==> src/rtl/reg_bank_pkg.sv <==
// Shared types and default sizes for the register bank and its clear sequencer.
package reg_bank_pkg;

    localparam int DEF_DW = 8;
    localparam int DEF_AW = 4;

    typedef enum logic [1:0] {
        IDLE  = 2'd0,
        CLEAR = 2'd1,
        DONE  = 2'd2
    } clr_state_t;

endpackage : reg_bank_pkg

==> src/rtl/reg_bank_clr_fsm.sv <==
// Bulk-clear sequencer: walks ptr across every entry issuing a zero write,
// then pulses clr_done for one cycle.
module reg_bank_clr_fsm
    import reg_bank_pkg::*;
#(
    parameter int AW = DEF_AW
) (
    input  logic          clk,
    input  logic          rst_n,
    input  logic          clr_req,
    output logic          busy,
    output logic          clr_done,
    output logic [AW-1:0] ptr,
    output logic          clr_we
);

    localparam logic [AW-1:0] PTR_LAST = '1;

    clr_state_t    state, state_nxt;
    logic [AW-1:0] ptr_nxt;

    // NOTE: sequential state uses non-blocking assignments so every register
    // samples pre-edge values regardless of statement order.
    always_ff @(posedge clk or negedge rst_n) begin
        if (!rst_n) begin
            state <= IDLE;
            ptr   <= '0;
        end else begin
            state <= state_nxt;
            ptr   <= ptr_nxt;
        end
    end

    // NOTE: every output of this block gets a default first, so no path
    // leaves a variable unassigned and no latch is inferred.
    always_comb begin
        state_nxt = state;
        ptr_nxt   = ptr;
        busy      = 1'b0;
        clr_done  = 1'b0;
        clr_we    = 1'b0;
        case (state)
            IDLE: begin
                if (clr_req) begin
                    state_nxt = CLEAR;
                    ptr_nxt   = '0;
                end
            end
            CLEAR: begin
                busy   = 1'b1;
                clr_we = 1'b1;
                // Hold ptr on the last entry instead of wrapping.
                if (ptr == PTR_LAST) state_nxt = DONE;
                else                 ptr_nxt   = ptr + 1'b1;
            end
            DONE: begin
                clr_done  = 1'b1;
                state_nxt = IDLE;
            end
            default: state_nxt = IDLE;
        endcase
    end

endmodule : reg_bank_clr_fsm

==> src/rtl/reg_bank.sv <==
// Register bank: one write port, two combinational read ports, bulk clear.
// Define REG_BYPASS_EN to forward an accepted write straight to matching read ports.
module reg_bank
    import reg_bank_pkg::*;
#(
    parameter int DW      = DEF_DW,
    parameter int AW      = DEF_AW,
    parameter int ZERO_R0 = 0
) (
    input  logic          clk,
    input  logic          rst_n,
    input  logic          wr_en,
    input  logic [AW-1:0] wr_addr,
    input  logic [DW-1:0] dat_in,
    output logic          wr_ready,
    input  logic [AW-1:0] rd_addrA,
    input  logic [AW-1:0] rd_addrB,
    output logic [DW-1:0] datA_out,
    output logic [DW-1:0] datB_out,
    input  logic          clr_req,
    output logic          busy,
    output logic          clr_done
);

    localparam int DEPTH = 1 << AW;

    logic [DW-1:0] core [DEPTH];
    logic [AW-1:0] ptr;
    logic          clr_we;
    logic          wr_fire;
    logic          wr_blocked;

    reg_bank_clr_fsm #(.AW(AW)) u_clr_fsm (
        .clk      (clk),
        .rst_n    (rst_n),
        .clr_req  (clr_req),
        .busy     (busy),
        .clr_done (clr_done),
        .ptr      (ptr),
        .clr_we   (clr_we)
    );

    assign wr_ready   = ~busy;
    assign wr_fire    = wr_en & wr_ready;
    assign wr_blocked = (ZERO_R0 != 0) && (wr_addr == '0);

    // NOTE: the storage array is reset because reset must zero every entry
    // immediately; this makes it flops rather than an inferable RAM macro.
    always_ff @(posedge clk or negedge rst_n) begin
        if (!rst_n) begin
            for (int i = 0; i < DEPTH; i++) core[i] <= '0;
        end else if (clr_we) begin
            core[ptr] <= '0;
        end else if (wr_fire && !wr_blocked) begin
            core[wr_addr] <= dat_in;
        end
    end

    always_comb begin
        datA_out = core[rd_addrA];
        datB_out = core[rd_addrB];
`ifdef REG_BYPASS_EN
        if (wr_fire && (rd_addrA == wr_addr)) datA_out = dat_in;
        if (wr_fire && (rd_addrB == wr_addr)) datB_out = dat_in;
`endif
        // Hard-wired zero entry wins over stored data and forwarding.
        if ((ZERO_R0 != 0) && (rd_addrA == '0)) datA_out = '0;
        if ((ZERO_R0 != 0) && (rd_addrB == '0)) datB_out = '0;
    end

endmodule : reg_bank

==> config.mk <==
export PLATFORM = asap7
export DESIGN_NAME = reg_bank
export DESIGN_NICKNAME = d
export VERILOG_FILES = /design/src/rtl/reg_bank_pkg.sv /design/src/rtl/reg_bank_clr_fsm.sv /design/src/rtl/reg_bank.sv
export SDC_FILE = /design/constraint.sdc
export NUM_CORES = 1
export LEC_CHECK = 0
export ABC_AREA = 1
export BUFFER_PORTS_ARGS = -buffer_cell BUFx2_ASAP7_75t_R
export CAP_MARGIN = 0
export CORE_UTILIZATION = 25
export CORNER = WC
export CTS_BUF_LIST = BUFx8_ASAP7_75t_R
export CTS_CLUSTER_DIAMETER = 50
export DETAILED_ROUTE_END_ITERATION = 6
export PLACE_DENSITY = 0.46
export SYNTH_ARGS = -nofsm -noshare
export SYNTH_HDL_FRONTEND = slang
export SYNTH_HIERARCHICAL = 1
export SYNTH_MINIMUM_KEEP_SIZE = 0
export SYNTH_SLANG_ARGS = --single-unit
==> constraint.sdc <==
# times in ps, capacitances in fF
create_clock -name clk -period 400 [get_ports clk]
set_input_delay 60 -clock clk [delete_from_list [all_inputs] [get_ports clk]]
set_output_delay 60 -clock clk [all_outputs]
set_load 2 [all_outputs]
==> asap7_excerpts/config.mk <==
# From asap7/config.mk (excerpt)
# A value set with ?= is a default, which the design's own settings replace.
export DONT_USE_CELLS          = *x1p*_ASAP7* *xp*_ASAP7*
export DONT_USE_CELLS          += SDF* ICG*
export IO_PLACER_H             ?= M4
export IO_PLACER_V             ?= M5
export MIN_ROUTING_LAYER       ?= M2
export MIN_CLK_ROUTING_LAYER   ?= M4
export MAX_ROUTING_LAYER       ?= M7
==> asap7_excerpts/tech.lef <==
# From asap7/lef/asap7_tech_1x_201209.lef (excerpt)
LAYER M2
  TYPE ROUTING ;
  DIRECTION HORIZONTAL ;
  WIDTH 0.018 ;
  PITCH 0.045 0.036 ;
END M2
LAYER M3
  TYPE ROUTING ;
  DIRECTION VERTICAL ;
  PITCH 0.036 ;
  WIDTH 0.018 ;
END M3
LAYER M4
  TYPE ROUTING ;
  DIRECTION HORIZONTAL ;
  PITCH 0.048 ;
  WIDTH 0.024 ;
END M4
LAYER M5
  TYPE ROUTING ;
  DIRECTION VERTICAL ;
  PITCH 0.048 ;
  WIDTH 0.024 ;
END M5
LAYER M6
  TYPE ROUTING ;
  DIRECTION HORIZONTAL ;
  PITCH 0.064 ;
  WIDTH 0.032 ;
END M6
LAYER M7
  TYPE ROUTING ;
  DIRECTION VERTICAL ;
  PITCH 0.064 ;
  WIDTH 0.032 ;
  TYPE ROUTING ;
  DIRECTION VERTICAL ;
END M7
# From asap7/lef/asap7sc7p5t_28_R_1x_220121a.lef (excerpt)
SITE asap7sc7p5t
  CLASS CORE ;
  SIZE 0.054 BY 0.270 ;
END asap7sc7p5t
==> asap7_excerpts/setRC.tcl <==
# From asap7/setRC.tcl (excerpt)
# Resistance in kohm and capacitance in fF, per um of wire. Final timing uses extracted values instead.
set_layer_rc -layer M2 -resistance 4.62311E-02 -capacitance 1.84542E-01
set_layer_rc -layer M3 -resistance 3.63251E-02 -capacitance 1.53955E-01
set_layer_rc -layer M4 -resistance 2.03083E-02 -capacitance 1.89434E-01
set_layer_rc -layer M5 -resistance 1.93005E-02 -capacitance 1.71593E-01
set_layer_rc -layer M6 -resistance 1.18619E-02 -capacitance 1.76146E-01
set_layer_rc -layer M7 -resistance 1.25311E-02 -capacitance 1.47030E-01
set_wire_rc -signal -resistance 3.23151E-02 -capacitance 1.73323E-01
set_wire_rc -clock -resistance 5.13971E-02 -capacitance 1.44549E-01
==> asap7_excerpts/cells.lib <==
/* An excerpt, not the whole library; the values are those that the flow read. Cells: for some kinds
   of gate, the type with the most instances after synthesis of the first run. It also covers part
   of the worst setup path after layout of the first run. Some of that path's arcs have their delay
   table, with only the index points near the path's slews and loads. Of an arc's conditions, only
   those that set its delay on the path are kept. Units and nominal conditions, the same in each
   file, are given once. Everything else is left out. */
/* asap7/lib/NLDM/asap7sc7p5t_AO_RVT_SS_nldm_211120.lib.gz */
library (asap7sc7p5t_AO_RVT_SS_nldm_211120) {
  delay_model : table_lookup;
  capacitive_load_unit (1,ff);
  leakage_power_unit : "1pW";
  time_unit : "1ps";
  voltage_unit : "1V";
  nom_temperature : 100;
  nom_voltage : 0.63;
  operating_conditions (PVT_0P63V_100C) {
    process : 1;
    temperature : 100;
    voltage : 0.63;
  }
  lu_table_template (delay_template_7x7_x1) {
    variable_1 : input_net_transition;
    variable_2 : total_output_net_capacitance;
  }
  cell (AOI21x1_ASAP7_75t_R) {
    area : 0.11664;
    leakage_power () {
      value : 1808.77;
    }
    pin (Y) {
      direction : output;
      function : "(!A1 * !B) + (!A2 * !B)";
      timing () {
        related_pin : "A1";
        timing_sense : negative_unate;
        timing_type : combinational;
        cell_fall (delay_template_7x7_x1) {
          index_1 ("40, 80");
          index_2 ("0.72, 1.44");
          values ( \
            "21.0085, 25.3524", \
            "27.6946, 33.7085" \
          );
        }
      }
      timing () {
        related_pin : "A2";
        timing_sense : negative_unate;
        timing_type : combinational;
        cell_rise (delay_template_7x7_x1) {
          index_1 ("10, 20, 40, 80");
          index_2 ("0.36, 0.72, 1.44");
          values ( \
            "13.9075, 16.2542, 20.8773", \
            "16.424, 18.8221, 23.4439", \
            "19.9613, 22.8421, 28.1972", \
            "24.6821, 28.2825, 34.9589" \
          );
        }
      }
    }
    pin (A1) {
      direction : input;
      capacitance : 1.02945;
      rise_capacitance : 1.02081;
      fall_capacitance : 1.02945;
    }
    pin (A2) {
      direction : input;
      capacitance : 0.885352;
      rise_capacitance : 0.885352;
      fall_capacitance : 0.883103;
    }
    pin (B) {
      direction : input;
      capacitance : 1.06635;
      rise_capacitance : 1.06635;
      fall_capacitance : 1.06424;
    }
  }
}
/* asap7/lib/NLDM/asap7sc7p5t_INVBUF_RVT_SS_nldm_220122.lib.gz */
library (asap7sc7p5t_INVBUF_RVT_SS_nldm_211120) {
  lu_table_template (delay_template_7x7_x1) {
    variable_1 : input_net_transition;
    variable_2 : total_output_net_capacitance;
  }
  cell (BUFx3_ASAP7_75t_R) {
    area : 0.08748;
    pin (Y) {
      direction : output;
      function : "A";
      timing () {
        related_pin : "A";
        timing_sense : positive_unate;
        timing_type : combinational;
        cell_fall (delay_template_7x7_x1) {
          index_1 ("20, 40, 80");
          index_2 ("1.44, 2.88, 5.76");
          values ( \
            "30.0864, 33.4763, 39.1304", \
            "37.0392, 40.4033, 46.0787", \
            "47.6339, 51.3206, 57.2445" \
          );
        }
      }
    }
    pin (A) {
      direction : input;
      capacitance : 0.587707;
      rise_capacitance : 0.587656;
      fall_capacitance : 0.587707;
    }
  }
}
/* asap7/lib/NLDM/asap7sc7p5t_OA_RVT_SS_nldm_211120.lib.gz */
library (asap7sc7p5t_OA_RVT_SS_nldm_211120) {
  lu_table_template (delay_template_7x7_x1) {
    variable_1 : input_net_transition;
    variable_2 : total_output_net_capacitance;
  }
  cell (OAI21x1_ASAP7_75t_R) {
    area : 0.11664;
    leakage_power () {
      value : 1909.21;
    }
    pin (Y) {
      direction : output;
      function : "(!A1 * !A2) + (!B)";
      timing () {
        related_pin : "B";
        timing_sense : negative_unate;
        timing_type : combinational;
        when : "(!A1 * A2)";
        cell_fall (delay_template_7x7_x1) {
          index_1 ("10, 20, 40, 80");
          index_2 ("0.72, 1.44");
          values ( \
            "12.956, 16.2643", \
            "16.2831, 19.6217", \
            "21.2404, 25.5968", \
            "27.8851, 33.9448" \
          );
        }
      }
    }
    pin (A1) {
      direction : input;
      capacitance : 1.02824;
      rise_capacitance : 1.02824;
      fall_capacitance : 1.01848;
    }
    pin (A2) {
      direction : input;
      capacitance : 0.874367;
      rise_capacitance : 0.874367;
      fall_capacitance : 0.872499;
    }
    pin (B) {
      direction : input;
      capacitance : 1.16756;
      rise_capacitance : 1.16664;
      fall_capacitance : 1.16756;
    }
  }
}
/* asap7/lib/NLDM/asap7sc7p5t_SEQ_RVT_SS_nldm_220123.lib */
library (asap7sc7p5t_SEQ_RVT_SS_nldm_220123) {
  lu_table_template (delay_template_7x7) {
    variable_1 : input_net_transition;
    variable_2 : total_output_net_capacitance;
  }
  cell (DFFASRHQNx1_ASAP7_75t_R) {
    area : 0.37908;
    leakage_power () {
      value : 4004.39;
    }
    pin (QN) {
      direction : output;
      function : "IQN";
      timing () {
        related_pin : "CLK";
        timing_sense : non_unate;
        timing_type : rising_edge;
        cell_rise (delay_template_7x7) {
          index_1 ("10, 20, 40");
          index_2 ("2.88, 5.76");
          values ( \
            "98.8772, 121.191", \
            "102.605, 124.919", \
            "109.524, 131.846" \
          );
        }
      }
    }
    pin (CLK) {
      direction : input;
      capacitance : 0.433982;
      rise_capacitance : 0.433982;
      fall_capacitance : 0.433396;
    }
    pin (D) {
      direction : input;
      capacitance : 0.527811;
      rise_capacitance : 0.527811;
      fall_capacitance : 0.521693;
    }
    pin (RESETN) {
      direction : input;
      capacitance : 0.704025;
      rise_capacitance : 0.704025;
      fall_capacitance : 0.701066;
    }
    pin (SETN) {
      direction : input;
      capacitance : 1.02641;
      rise_capacitance : 1.02641;
      fall_capacitance : 1.0259;
    }
    ff (IQN,IQNN) {
      clear : "!SETN";
      clocked_on : "CLK";
      next_state : "!D";
      preset : "!RESETN";
    }
  }
}
/* asap7/lib/NLDM/asap7sc7p5t_SIMPLE_RVT_SS_nldm_211120.lib.gz */
library (asap7sc7p5t_SIMPLE_RVT_SS_nldm_211120) {
  lu_table_template (delay_template_7x7_x1) {
    variable_1 : input_net_transition;
    variable_2 : total_output_net_capacitance;
  }
  cell (NAND2x1_ASAP7_75t_R) {
    area : 0.08748;
    leakage_power () {
      value : 1019.9;
    }
    pin (Y) {
      direction : output;
      function : "(!A) + (!B)";
      timing () {
        related_pin : "B";
        timing_sense : negative_unate;
        timing_type : combinational;
        cell_rise (delay_template_7x7_x1) {
          index_1 ("10, 20, 40, 80");
          index_2 ("1.44, 2.88");
          values ( \
            "18.9133, 28.3629", \
            "22.3197, 31.8669", \
            "29.3877, 39.2225", \
            "39.3122, 52.6255" \
          );
        }
        cell_fall (delay_template_7x7_x1) {
          index_1 ("40, 80");
          index_2 ("0.72, 1.44, 2.88, 5.76");
          values ( \
            "17.6222, 22.6604, 30.5918, 43.5317", \
            "22.5577, 29.4689, 40.4363, 56.6554" \
          );
        }
      }
    }
    pin (A) {
      direction : input;
      capacitance : 0.924899;
      rise_capacitance : 0.924899;
      fall_capacitance : 0.89242;
    }
    pin (B) {
      direction : input;
      capacitance : 0.924444;
      rise_capacitance : 0.924352;
      fall_capacitance : 0.924444;
    }
  }
}
======== Use of the excerpt's cells after synthesis of the first run ========
instances and area
  library cell      count  total area (µm²)
  OAI21x1           209    24.378
  AOI21x1           171    19.945
  DFFASRHQNx1       134    50.797
  NAND2x1           134    11.722
  BUFx3             31     2.712
  other types (20)  387    41.582
  all cells         1066   151.136

======== Slew, load and delay along the final worst setup path of the first run ========
With extracted wires. A load is pins plus wire; the timer also models wire resistance, so a delay can differ from the table's value at that load.
start of the path
  path type ............................... register to output
  launch clock arrival .................... 93.4 ps
arc by arc
  library cell  pins       edges         input wire delay (ps)  input slew (ps)  output load (fF)  cell delay (ps)
  DFFASRHQNx1   CLK to QN  rise to rise  0.0                    24.3             3.70              110.4
  AOI21x1       A1 to Y    rise to fall  0.2                    74.9             1.05              29.5
  AOI21x1       A2 to Y    fall to rise  0.1                    33.6             1.24              25.2
  OAI21x1       B to Y     rise to fall  0.1                    36.5             0.99              21.9
  NAND2x1       B to Y     fall to rise  0.1                    22.7             2.38              29.3
  NAND2x1       B to Y     rise to fall  0.7                    47.5             1.52              24.3
  BUFx3         A to Y     fall to fall  0.3                    27.4             2.16              34.3
end of the path
  arrival time ............................ 370.0 ps
  data required time ...................... 340.0 ps
  slack ................................... -30.0 ps

==> flow_summary.ini, run 1 <==
[timing]
rsz0062_at_grt = true
slew_violations = 0
holdWs_ps = 14.9
setup_viol = 20
worst_slew_pin_slew_ps = 225
skew_ps = 6.58
min_period_ps = 430
period_share = 1.08
fmax_mhz = 2330
hold_viol = 0
slew_headroom = 0.297
setup_ws_ps = -30.0
finalSetupTns_ps = -315

[synthesis]
synth_area_um2 = 151
synth.yosys.seq_area_share = 0.336
yosysWarnings = 33
synth_area_per_cell_um2 = 0.142
synth_cell_types = 25
syn_inst = 1066
synth-seq-cells = 134

[layout]
layout_commonest_cell = OAI21x1
fin_nets = 1377
num-fill-cells = 2807
layout_common_cells = OAI21x1 (209), AOI21x1 (171), DFFASRHQNx1 (134), TIEHIx1 (134), NAND2x1 (127)
drive_above_1_share = 0.253
final-seq-area_um2 = 50.8
utilization = 0.311
final_area_um2 = 185
area_delta_synth_final_pct = 22.4
n_antenna_cell = 0
multiInputGateArea_um2 = 91.2

[setup_path]
crit_arrival_ps = 370
critical_path_class = flip-flop to output port
r2r_setup_slack_ps = -1
end_kind = output port
crit_path_max_fanout = 3
worst_ep_required_time_ps = 340
start_kind = flip-flop

[clock_tree]
cts.path.max_buffers = 2
clock-root-buffer = BUFx8
clock_sinks = 134
htreeDepth = 4
clkTransAtPathRegs_ps = 24
clk_latency_ps = 94
cts_tree = done
cts_buffers = 17

[pwr]
vdd_drop_max_mv = 2.20
swShare = 0.436
p_leak_nw = 2150
clock_power_share = 0.238
powerDensity_nw_per_um2 = 6150
p_comb_frac = 0.458
p_int_mw = 0.640
pwr-share-seq = 0.304
p_sw_mw = 0.495

[floorplan]
rows = 90
num_io_pins = 43
die_x_um = 26.6
die_y_um = 26.6
die-area_um2 = 707
core_area_um2 = 596
start_util = 0.254

[route]
wirelength_um = 4620
drc_errors = 0
dr.pass1.iters = 4
wl_per_cell_um = 2.99
vias = 11423
drtIter0Drc = 123
antenna_left = 0
routed_via_density = 7.39

[global_route]
grt_pass1_wl_um = 6660
track_usage = 0.0796
grt_max_degree = 69
grt_overflow_total = 0
grt_pass1_vias = 10152

[job]
maxCapViolCount = 0

[place]
placed_area_um2 = 171
io_buffers = 42
pre_cts_slack_ps = -7.09
dpl.hpwl_um = 3280
gp_congestion = 0.556

[worst_hold_path]
hp-class = input port to async pin

[status]
violations = negative setup slack
status = finished with violations
==> layer usage <==
metal,vias up,part of all wire,wire [um],GRT usage
M2,6825,0.42,1940,0.191
M4,48,0.061,281,0.0179
M6,0,0,0,0
M1,4060,-,-,-
M7,-,0,0,0
M5,0,0.011,53,0.0112
M3,490,0.51,2340,0.165
==> cell usage after synthesis (all sizes together) <==
cell | n | area share
OAI21 | 209 | 0.16
NOR2 | 53 | 0.031
TIEHI | 2 | 0.00058
BUF | 99 | 0.056
DFFASRHQN | 134 | 0.34
OR3 | 13 | 0.0075
NAND2 | 135 | 0.079
AND3 | 10 | 0.0058
OA21 | 2 | 0.0014
AOI21 | 171 | 0.13
AND2 | 33 | 0.019
NAND3 | 128 | 0.14
INV | 45 | 0.016
AO21 | 32 | 0.019
==> final timing paths <==
| kind | start | endpoint | cells after the start |
|---|---|---|---|
| worst max-delay path | core[2] | datA_out[2] | 6 |
| worst min-delay path | rst_n | core[55] | 2 |
| worst max register to register | u_clr_fsm/state[1] | core[107] | 8 |
| worst min register to register | core[84] | core[84] | 1 |
| max in group asynchronous | rst_n | core[92] | 3 |
| min in group clk | clr_req | u_clr_fsm/ptr[3] | 5 |
==> worst max-delay path, cell delays in order (launching register included) <==
cell         delay (ps)
DFFASRHQNx1         110
AOI21x1              30
AOI21x1              25
OAI21x1              22
NAND2x1              29
NAND2x1              24
BUFx3                34
==> registers in the layout, summed over array words and instances (netlist names) <==
register         cells
u_clr_fsm/state      2
core               128
u_clr_fsm/ptr        4
==> power groups by stage <==
| stage | sequential (mW) | combinational [mW] | clock, mW |
|---|---|---|---|
| finish | 0.346 | 0.521 | 0.270 |
| global route | 0.350 | 0.546 | 0.283 |
| CTS | 0.346 | 0.490 | 0.272 |
| detailed placement | 0.357 | 0.454 | 0 |
| global placement | 0.357 | 0.453 | 0 |
| floorplan | 0.348 | 0.342 | 0 |
==> per-stage QoR <==
stage / instances / power (mW)
after CTS: 1529 / 1.11
after detailed placement: 1436 / 0.811
after global placement: 1436 / 0.810
after floorplan: 1198 / 0.690
after global routing: 1545 / 1.18
final: 1545 / 1.14
==> timing repair <==
item / CTS / global route
setup buffers: 61 / 16
endpoints found under the hold margin: 33 / 0
hold buffers: 1 / 0
endpoints found under the setup margin: 85 / 104
gates cloned: 0 / 1
gates resized for setup: 27 / 64
pin swaps: 81 / 67
==> final cells by class <==
class                      count  share of cell area
inverter                      45              0.0137
multi-input combinational    786               0.493
clock buffer                  21              0.0199
tap                          180              0.0284
sequential                   134               0.275
tie                          134              0.0317
timing repair buffer         235               0.135
clock inverter                10             0.00355
==> cells by family (layout without fill, tap and decap cells) <==
logic type / Yosys count / after routing / share of synthesized area
DFF: 134 / 134 / 0.336
buffers and inverters: 144 / 311 / 0.0720
AOI/OAI and AO/OA: 414 / 414 / 0.313
other: 2 / 134 / 0.000579
and+or+nand+nor: 372 / 372 / 0.278
Power figures use the tool's default switching activity.
==> run 2, diff against run 1 <==
- SKIP_CTS_REPAIR_TIMING: unset -> 1
==> flow_summary.ini, run 2 (same netlist as run 1, synthesis figures left out) <==
[floorplan]
die_x_um = 26.6
start_util = 0.254
rows = 90
num_io_pins = 43
die_y_um = 26.6
core_area_um2 = 596
die-area_um2 = 707

[timing]
setup_viol = 17
period_share = 1.08
skew_ps = 5.83
setup_ws_ps = -30.2
min_period_ps = 430
slew_headroom = 0.241
rsz0062_at_grt = true
fmax_mhz = 2320
hold_viol = 0
slew_violations = 0
worst_slew_pin_slew_ps = 243

[status]
violations = negative setup slack
status = finished with violations

[route]
dr.pass1.iters = 6
drc_errors = 0
vias = 11433
wirelength_um = 4610
wl_per_cell_um = 2.98
routed_via_density = 7.40
antenna_left = 0
drtIter0Drc = 119

[global_route]
grt_overflow_total = 0
grt_pass1_vias = 9791
track_usage = 0.0788
grt_pass1_wl_um = 6560
grt_max_degree = 69

[layout]
n_antenna_cell = 0
layout_commonest_cell = OAI21x1
num-fill-cells = 2817
fin_nets = 1378
largestRegisters = core x128, u_clr_fsm/ptr x4, u_clr_fsm/state x2
layout_common_cells = OAI21x1 (209), AOI21x1 (171), DFFASRHQNx1 (134), TIEHIx1 (134), NAND2x1 (129)
drive_above_1_share = 0.253
top_register = core
largest_register_ffs = 128
final_area_um2 = 184
area_delta_synth_final_pct = 22.1

[setup_path]
critical_path_class = flip-flop to output port
start_kind = flip-flop
end_kind = output port
crit_path_max_fanout = 3
crit_arrival_ps = 370
worst_ep_required_time_ps = 340

[place]
io_buffers = 42
placed_area_um2 = 171
dpl.hpwl_um = 3280
gp_congestion = 0.556

[pwr]
p_leak_nw = 2140
powerDensity_nw_per_um2 = 6120
total_power_mw = 1.13
vdd_drop_max_mv = 2.29

[clock_tree]
clock-root-buffer = BUFx8
clock_sinks = 134
clk_latency_ps = 93
cts_buffers = 17
cts_tree = done
clkTransAtPathRegs_ps = 23
cts.path.max_buffers = 2
htreeDepth = 4

[worst_hold_path]
hp-class = input port to async pin

[job]
maxCapViolCount = 0
run 2: cell count changes in the layout (fill, tap and decap cells not counted), sizes merged:
cell  before  now
BUF      256  257
run 2: layer usage:
metal / routed length [um] / track usage / vias to the layer above
M4: 273 / 0.0189 / 48
M6: 0 / 0 / 0
M2: 1940 / 0.190 / 6833
M7: 0 / 0 / -
M1: - / - / 4065
M3: 2340 / 0.161 / 487
M5: 52 / 0.0116 / 0
run 2: final timing paths:
kind,from,endpoint,depth (start not counted),slack (ps)
min,rst_n,u_clr_fsm/ptr[1],2,7
max in group asynchronous,rst_n,core[68],3,224
min reg2reg,core[84],core[84],1,86
min in group clk,clr_req,u_clr_fsm/ptr[3],5,27
max,core[50],datA_out[2],6,-30
max reg2reg,u_clr_fsm/state[1],core[122],8,-2
run 2: stage by stage:
stage | util | setup WS, ps | TNS, ps | hold WS, ps | std cells
after detailed placement | 0.287 | -7.09 | -152 | 84.9 | 1436
after global routing | 0.310 | -50.1 | -987 | 6.44 | 1546
after CTS | 0.294 | -54.7 | -1028 | -11.2 | 1467
final | 0.310 | -30.2 | -308 | 7.20 | 1546
after global placement | 0.287 | -8.34 | -148 | 83.8 | 1436
after floorplan | - | -30.2 | -2720 | 31.8 | 1198
run 2: power breakdown:
group | switching (mW) | total [mW] | leakage [nW] | internal (mW)
Sequential | 0.0610 | 0.346 | 248 | 0.284
Clock | 0.124 | 0.269 | 78.1 | 0.144
Combinational | 0.306 | 0.515 | 1810 | 0.207
run 2: cell type report:
cell class / instances / area (um^2) / share of cell area
clock buffer: 21 / 3.67 / 0.0199
clock inverter: 10 / 0.656 / 0.00356
inverter: 45 / 2.57 / 0.0139
multi-input combinational: 786 / 90.9 / 0.493
sequential: 134 / 50.8 / 0.275
tap: 180 / 5.25 / 0.0285
tie: 134 / 5.86 / 0.0318
timing repair buffer: 236 / 24.8 / 0.135
run 2: critical path: stages, from the launching register on:
cell	delay (ps)
DFFASRHQNx1	109
NAND2x1	31
AOI21x1	22
AOI21x1	26
NAND2x1	27
NAND2x1	27
BUFx3	33
==> run 3, diff against run 2 <==
- ABC_AREA: 1 -> 0
- CTS_BUF_LIST: BUFx8_ASAP7_75t_R -> BUFx4_ASAP7_75t_R BUFx8_ASAP7_75t_R BUFx16f_ASAP7_75t_R
==> flow_summary.ini, run 3 <==
[layout]
multiInputGateArea_um2 = 61.6
area_delta_synth_final_pct = 18.9
n_antenna_cell = 0
top_register = core
layout_commonest_cell = INVx1
fin_nets = 1107
final-seq-area_um2 = 50.8
layout_common_cells = INVx1 (146), NAND2x1 (134), DFFASRHQNx1 (134), TIEHIx1 (134), OA211x2 (129)
drive_above_1_share = 0.459
largest_register_ffs = 128
num-fill-cells = 2327
final_area_um2 = 150
largestRegisters = core x128, u_clr_fsm/ptr x4, u_clr_fsm/state x2

[synthesis]
synth_area_um2 = 126
synthSimpleGateAreaFrac = 0.160
synth_area_leaders = DFFASRHQNx1 (40%), AO22x2 (13%), OA211x2 (12%)
yosys.area_share.adder = 0
synth_comb_area_leader = compound AO/OA/AOI/OAI gates
synth_ff_type = DFFASRHQNx1
synth_top_area_cell = DFFASRHQNx1
post_synth_xor_area_fraction = 0
yosysMostFrequentCell = INVx1
synth_cell_types = 33
syn_inst = 871
yosys-top-cells-count = INVx1 (150), NAND2x1 (135), DFFASRHQNx1 (134)
yosysWarnings = 33
synth_area_per_cell_um2 = 0.144
synth-seq-cells = 134
synth_compound_area_frac = 0.322
synth_top_area_frac = 0.404
synthArstFlopShare = 1.00
synth.yosys.seq_area_share = 0.404

[global_route]
track_usage = 0.0734
grt_pass1_vias = 8303
grt_pass1_wl_um = 5220
grt_max_degree = 41
grt_overflow_total = 0

[pwr]
p_leak_nw = 1600
total_power_mw = 1.18
powerDensity_nw_per_um2 = 7910
vdd_drop_max_mv = 3.22

[setup_path]
critical_path_class = flip-flop to output port
cp_slowest_cell = DFFASRHQNx1
crit_arrival_ps = 425
cp_num_buf_inv = 1
cp_top_family = compound AO/OA/AOI/OAI gates
crit_path_max_fanout = 3
worst_ep_required_time_ps = 340
slowest_delay_ps = 104
start_kind = flip-flop
path_cells = NAND2x1 > OA211x2 > OA33x2 > AND2x4 > BUFx6f
end_kind = output port

[route]
vias = 9472
wl_m3_um = 1820
antenna_left = 0
m2_length_um = 1510
drc_errors = 0
dr.pass1.iters = 4
wl_per_cell_um = 2.87
dr_wl_m4_um = 217
drtIter0Drc = 235
routed_via_density = 7.52
wirelength_um = 3610

[status]
violations = negative setup slack
status = finished with violations

[timing]
fmax_mhz = 2060
min_period_ps = 485
setup_viol = 113
worst_slew_pin_slew_ps = 146
finalSetupTns_ps = -2086
period_share = 1.21
slew_violations = 0
setup_ws_ps = -84.9
slew_headroom = 0.544
holdWs_ps = 2.41
rsz0062_at_grt = true
hold_viol = 0
skew_ps = 9.10

[place]
io_buffers = 42
dpl.hpwl_um = 2590
gp_congestion = 0.555
pre_cts_slack_ps = -33.5
placed_area_um2 = 139

[floorplan]
start_util = 0.254
core_area_um2 = 495
num_io_pins = 43
rows = 82
die-area_um2 = 596
die_y_um = 24.4
die_x_um = 24.4

[clock_tree]
clock-root-buffer = BUFx8
cts.path.max_buffers = 2
clk_latency_ps = 115
cts_tree = done
htreeDepth = 4
cts_buffers = 17
clkTransAtPathRegs_ps = 19
clock_sinks = 134

[job]
maxCapViolCount = 0

[worst_hold_path]
hp-class = input port to async pin
run 3: cell count changes in the layout (fill, tap and decap cells not counted), moves of 25 or more:
cell and delta:
AND2x2 -32, AO21x1 -31, AO22x2 +120, AOI21x1 -170, BUFx2 -49, BUFx3 -25
INVx1 +119, NAND3x1 -121, NOR2x1 -48, OA211x2 +129, OA33x2 +32, OAI21x1 -209
run 3: worst reg2reg max path: cells and delay by family (launching register included):
kind                   cells  stage delay (ps)
AO/OA/AOI/OAI              2              125
AND/OR/NAND/NOR            2               99
flip-flops                 1               92
buffers and inverters      3               85
run 3: layout make-up:
class                   instances  share of cell area
multi-input cells             519               0.412
flip-flops and latches        134               0.340
tie cells                     134              0.0392
clock buffers                  17              0.0355
inverters                     150              0.0449
repair buffers                127              0.0877
clock inverters                15             0.00868
well taps                     164              0.0320
run 3: per-stage QoR:
step / std cells / util
6_report: 1260 / 0.302
5_1_grt: 1260 / 0.302
4_1_cts: 1228 / 0.293
3_5_place_dp: 1196 / 0.280
3_3_place_gp: 1196 / 0.280
2_1_floorplan: 1003 / -
run 3: worst paths after layout:
kind	depth (start not counted)	to	startpoint	slack (ps)
worst max-delay path	5	datB_out[2]	core[74]	-85
max in group asynchronous	3	core[46]	rst_n	337
worst max register to register	7	core[46]	u_clr_fsm/state[0]	-16
min in group clk	4	u_clr_fsm/ptr[1]	clr_req	14
worst min register to register	2	core[25]	core[25]	104
worst min-delay path	3	core[9]	rst_n	2
run 3: per-layer routing:
| layer | GRT usage | part of all wire |
|---|---|---|
| M6 | 0 | 0 |
| M2 | 0.176 | 0.42 |
| M4 | 0.0176 | 0.060 |
| M3 | 0.149 | 0.50 |
| M7 | 0 | 0 |
| M5 | 0.0144 | 0.018 |
run 3: cell families after synthesis:
logic type      count (synthesis)
other cells                     2
buf+inv                       216
simple gates                  209
flops                         134
compound gates                310
run 3: where the power goes:
group | leakage [nW] | internal [mW] | total, mW | switching [mW]
registers | 249 | 0.306 | 0.352 | 0.0457
clock network | 137 | 0.238 | 0.396 | 0.157
logic | 1210 | 0.216 | 0.435 | 0.218
total | 1600 | 0.760 | 1.18 | 0.421
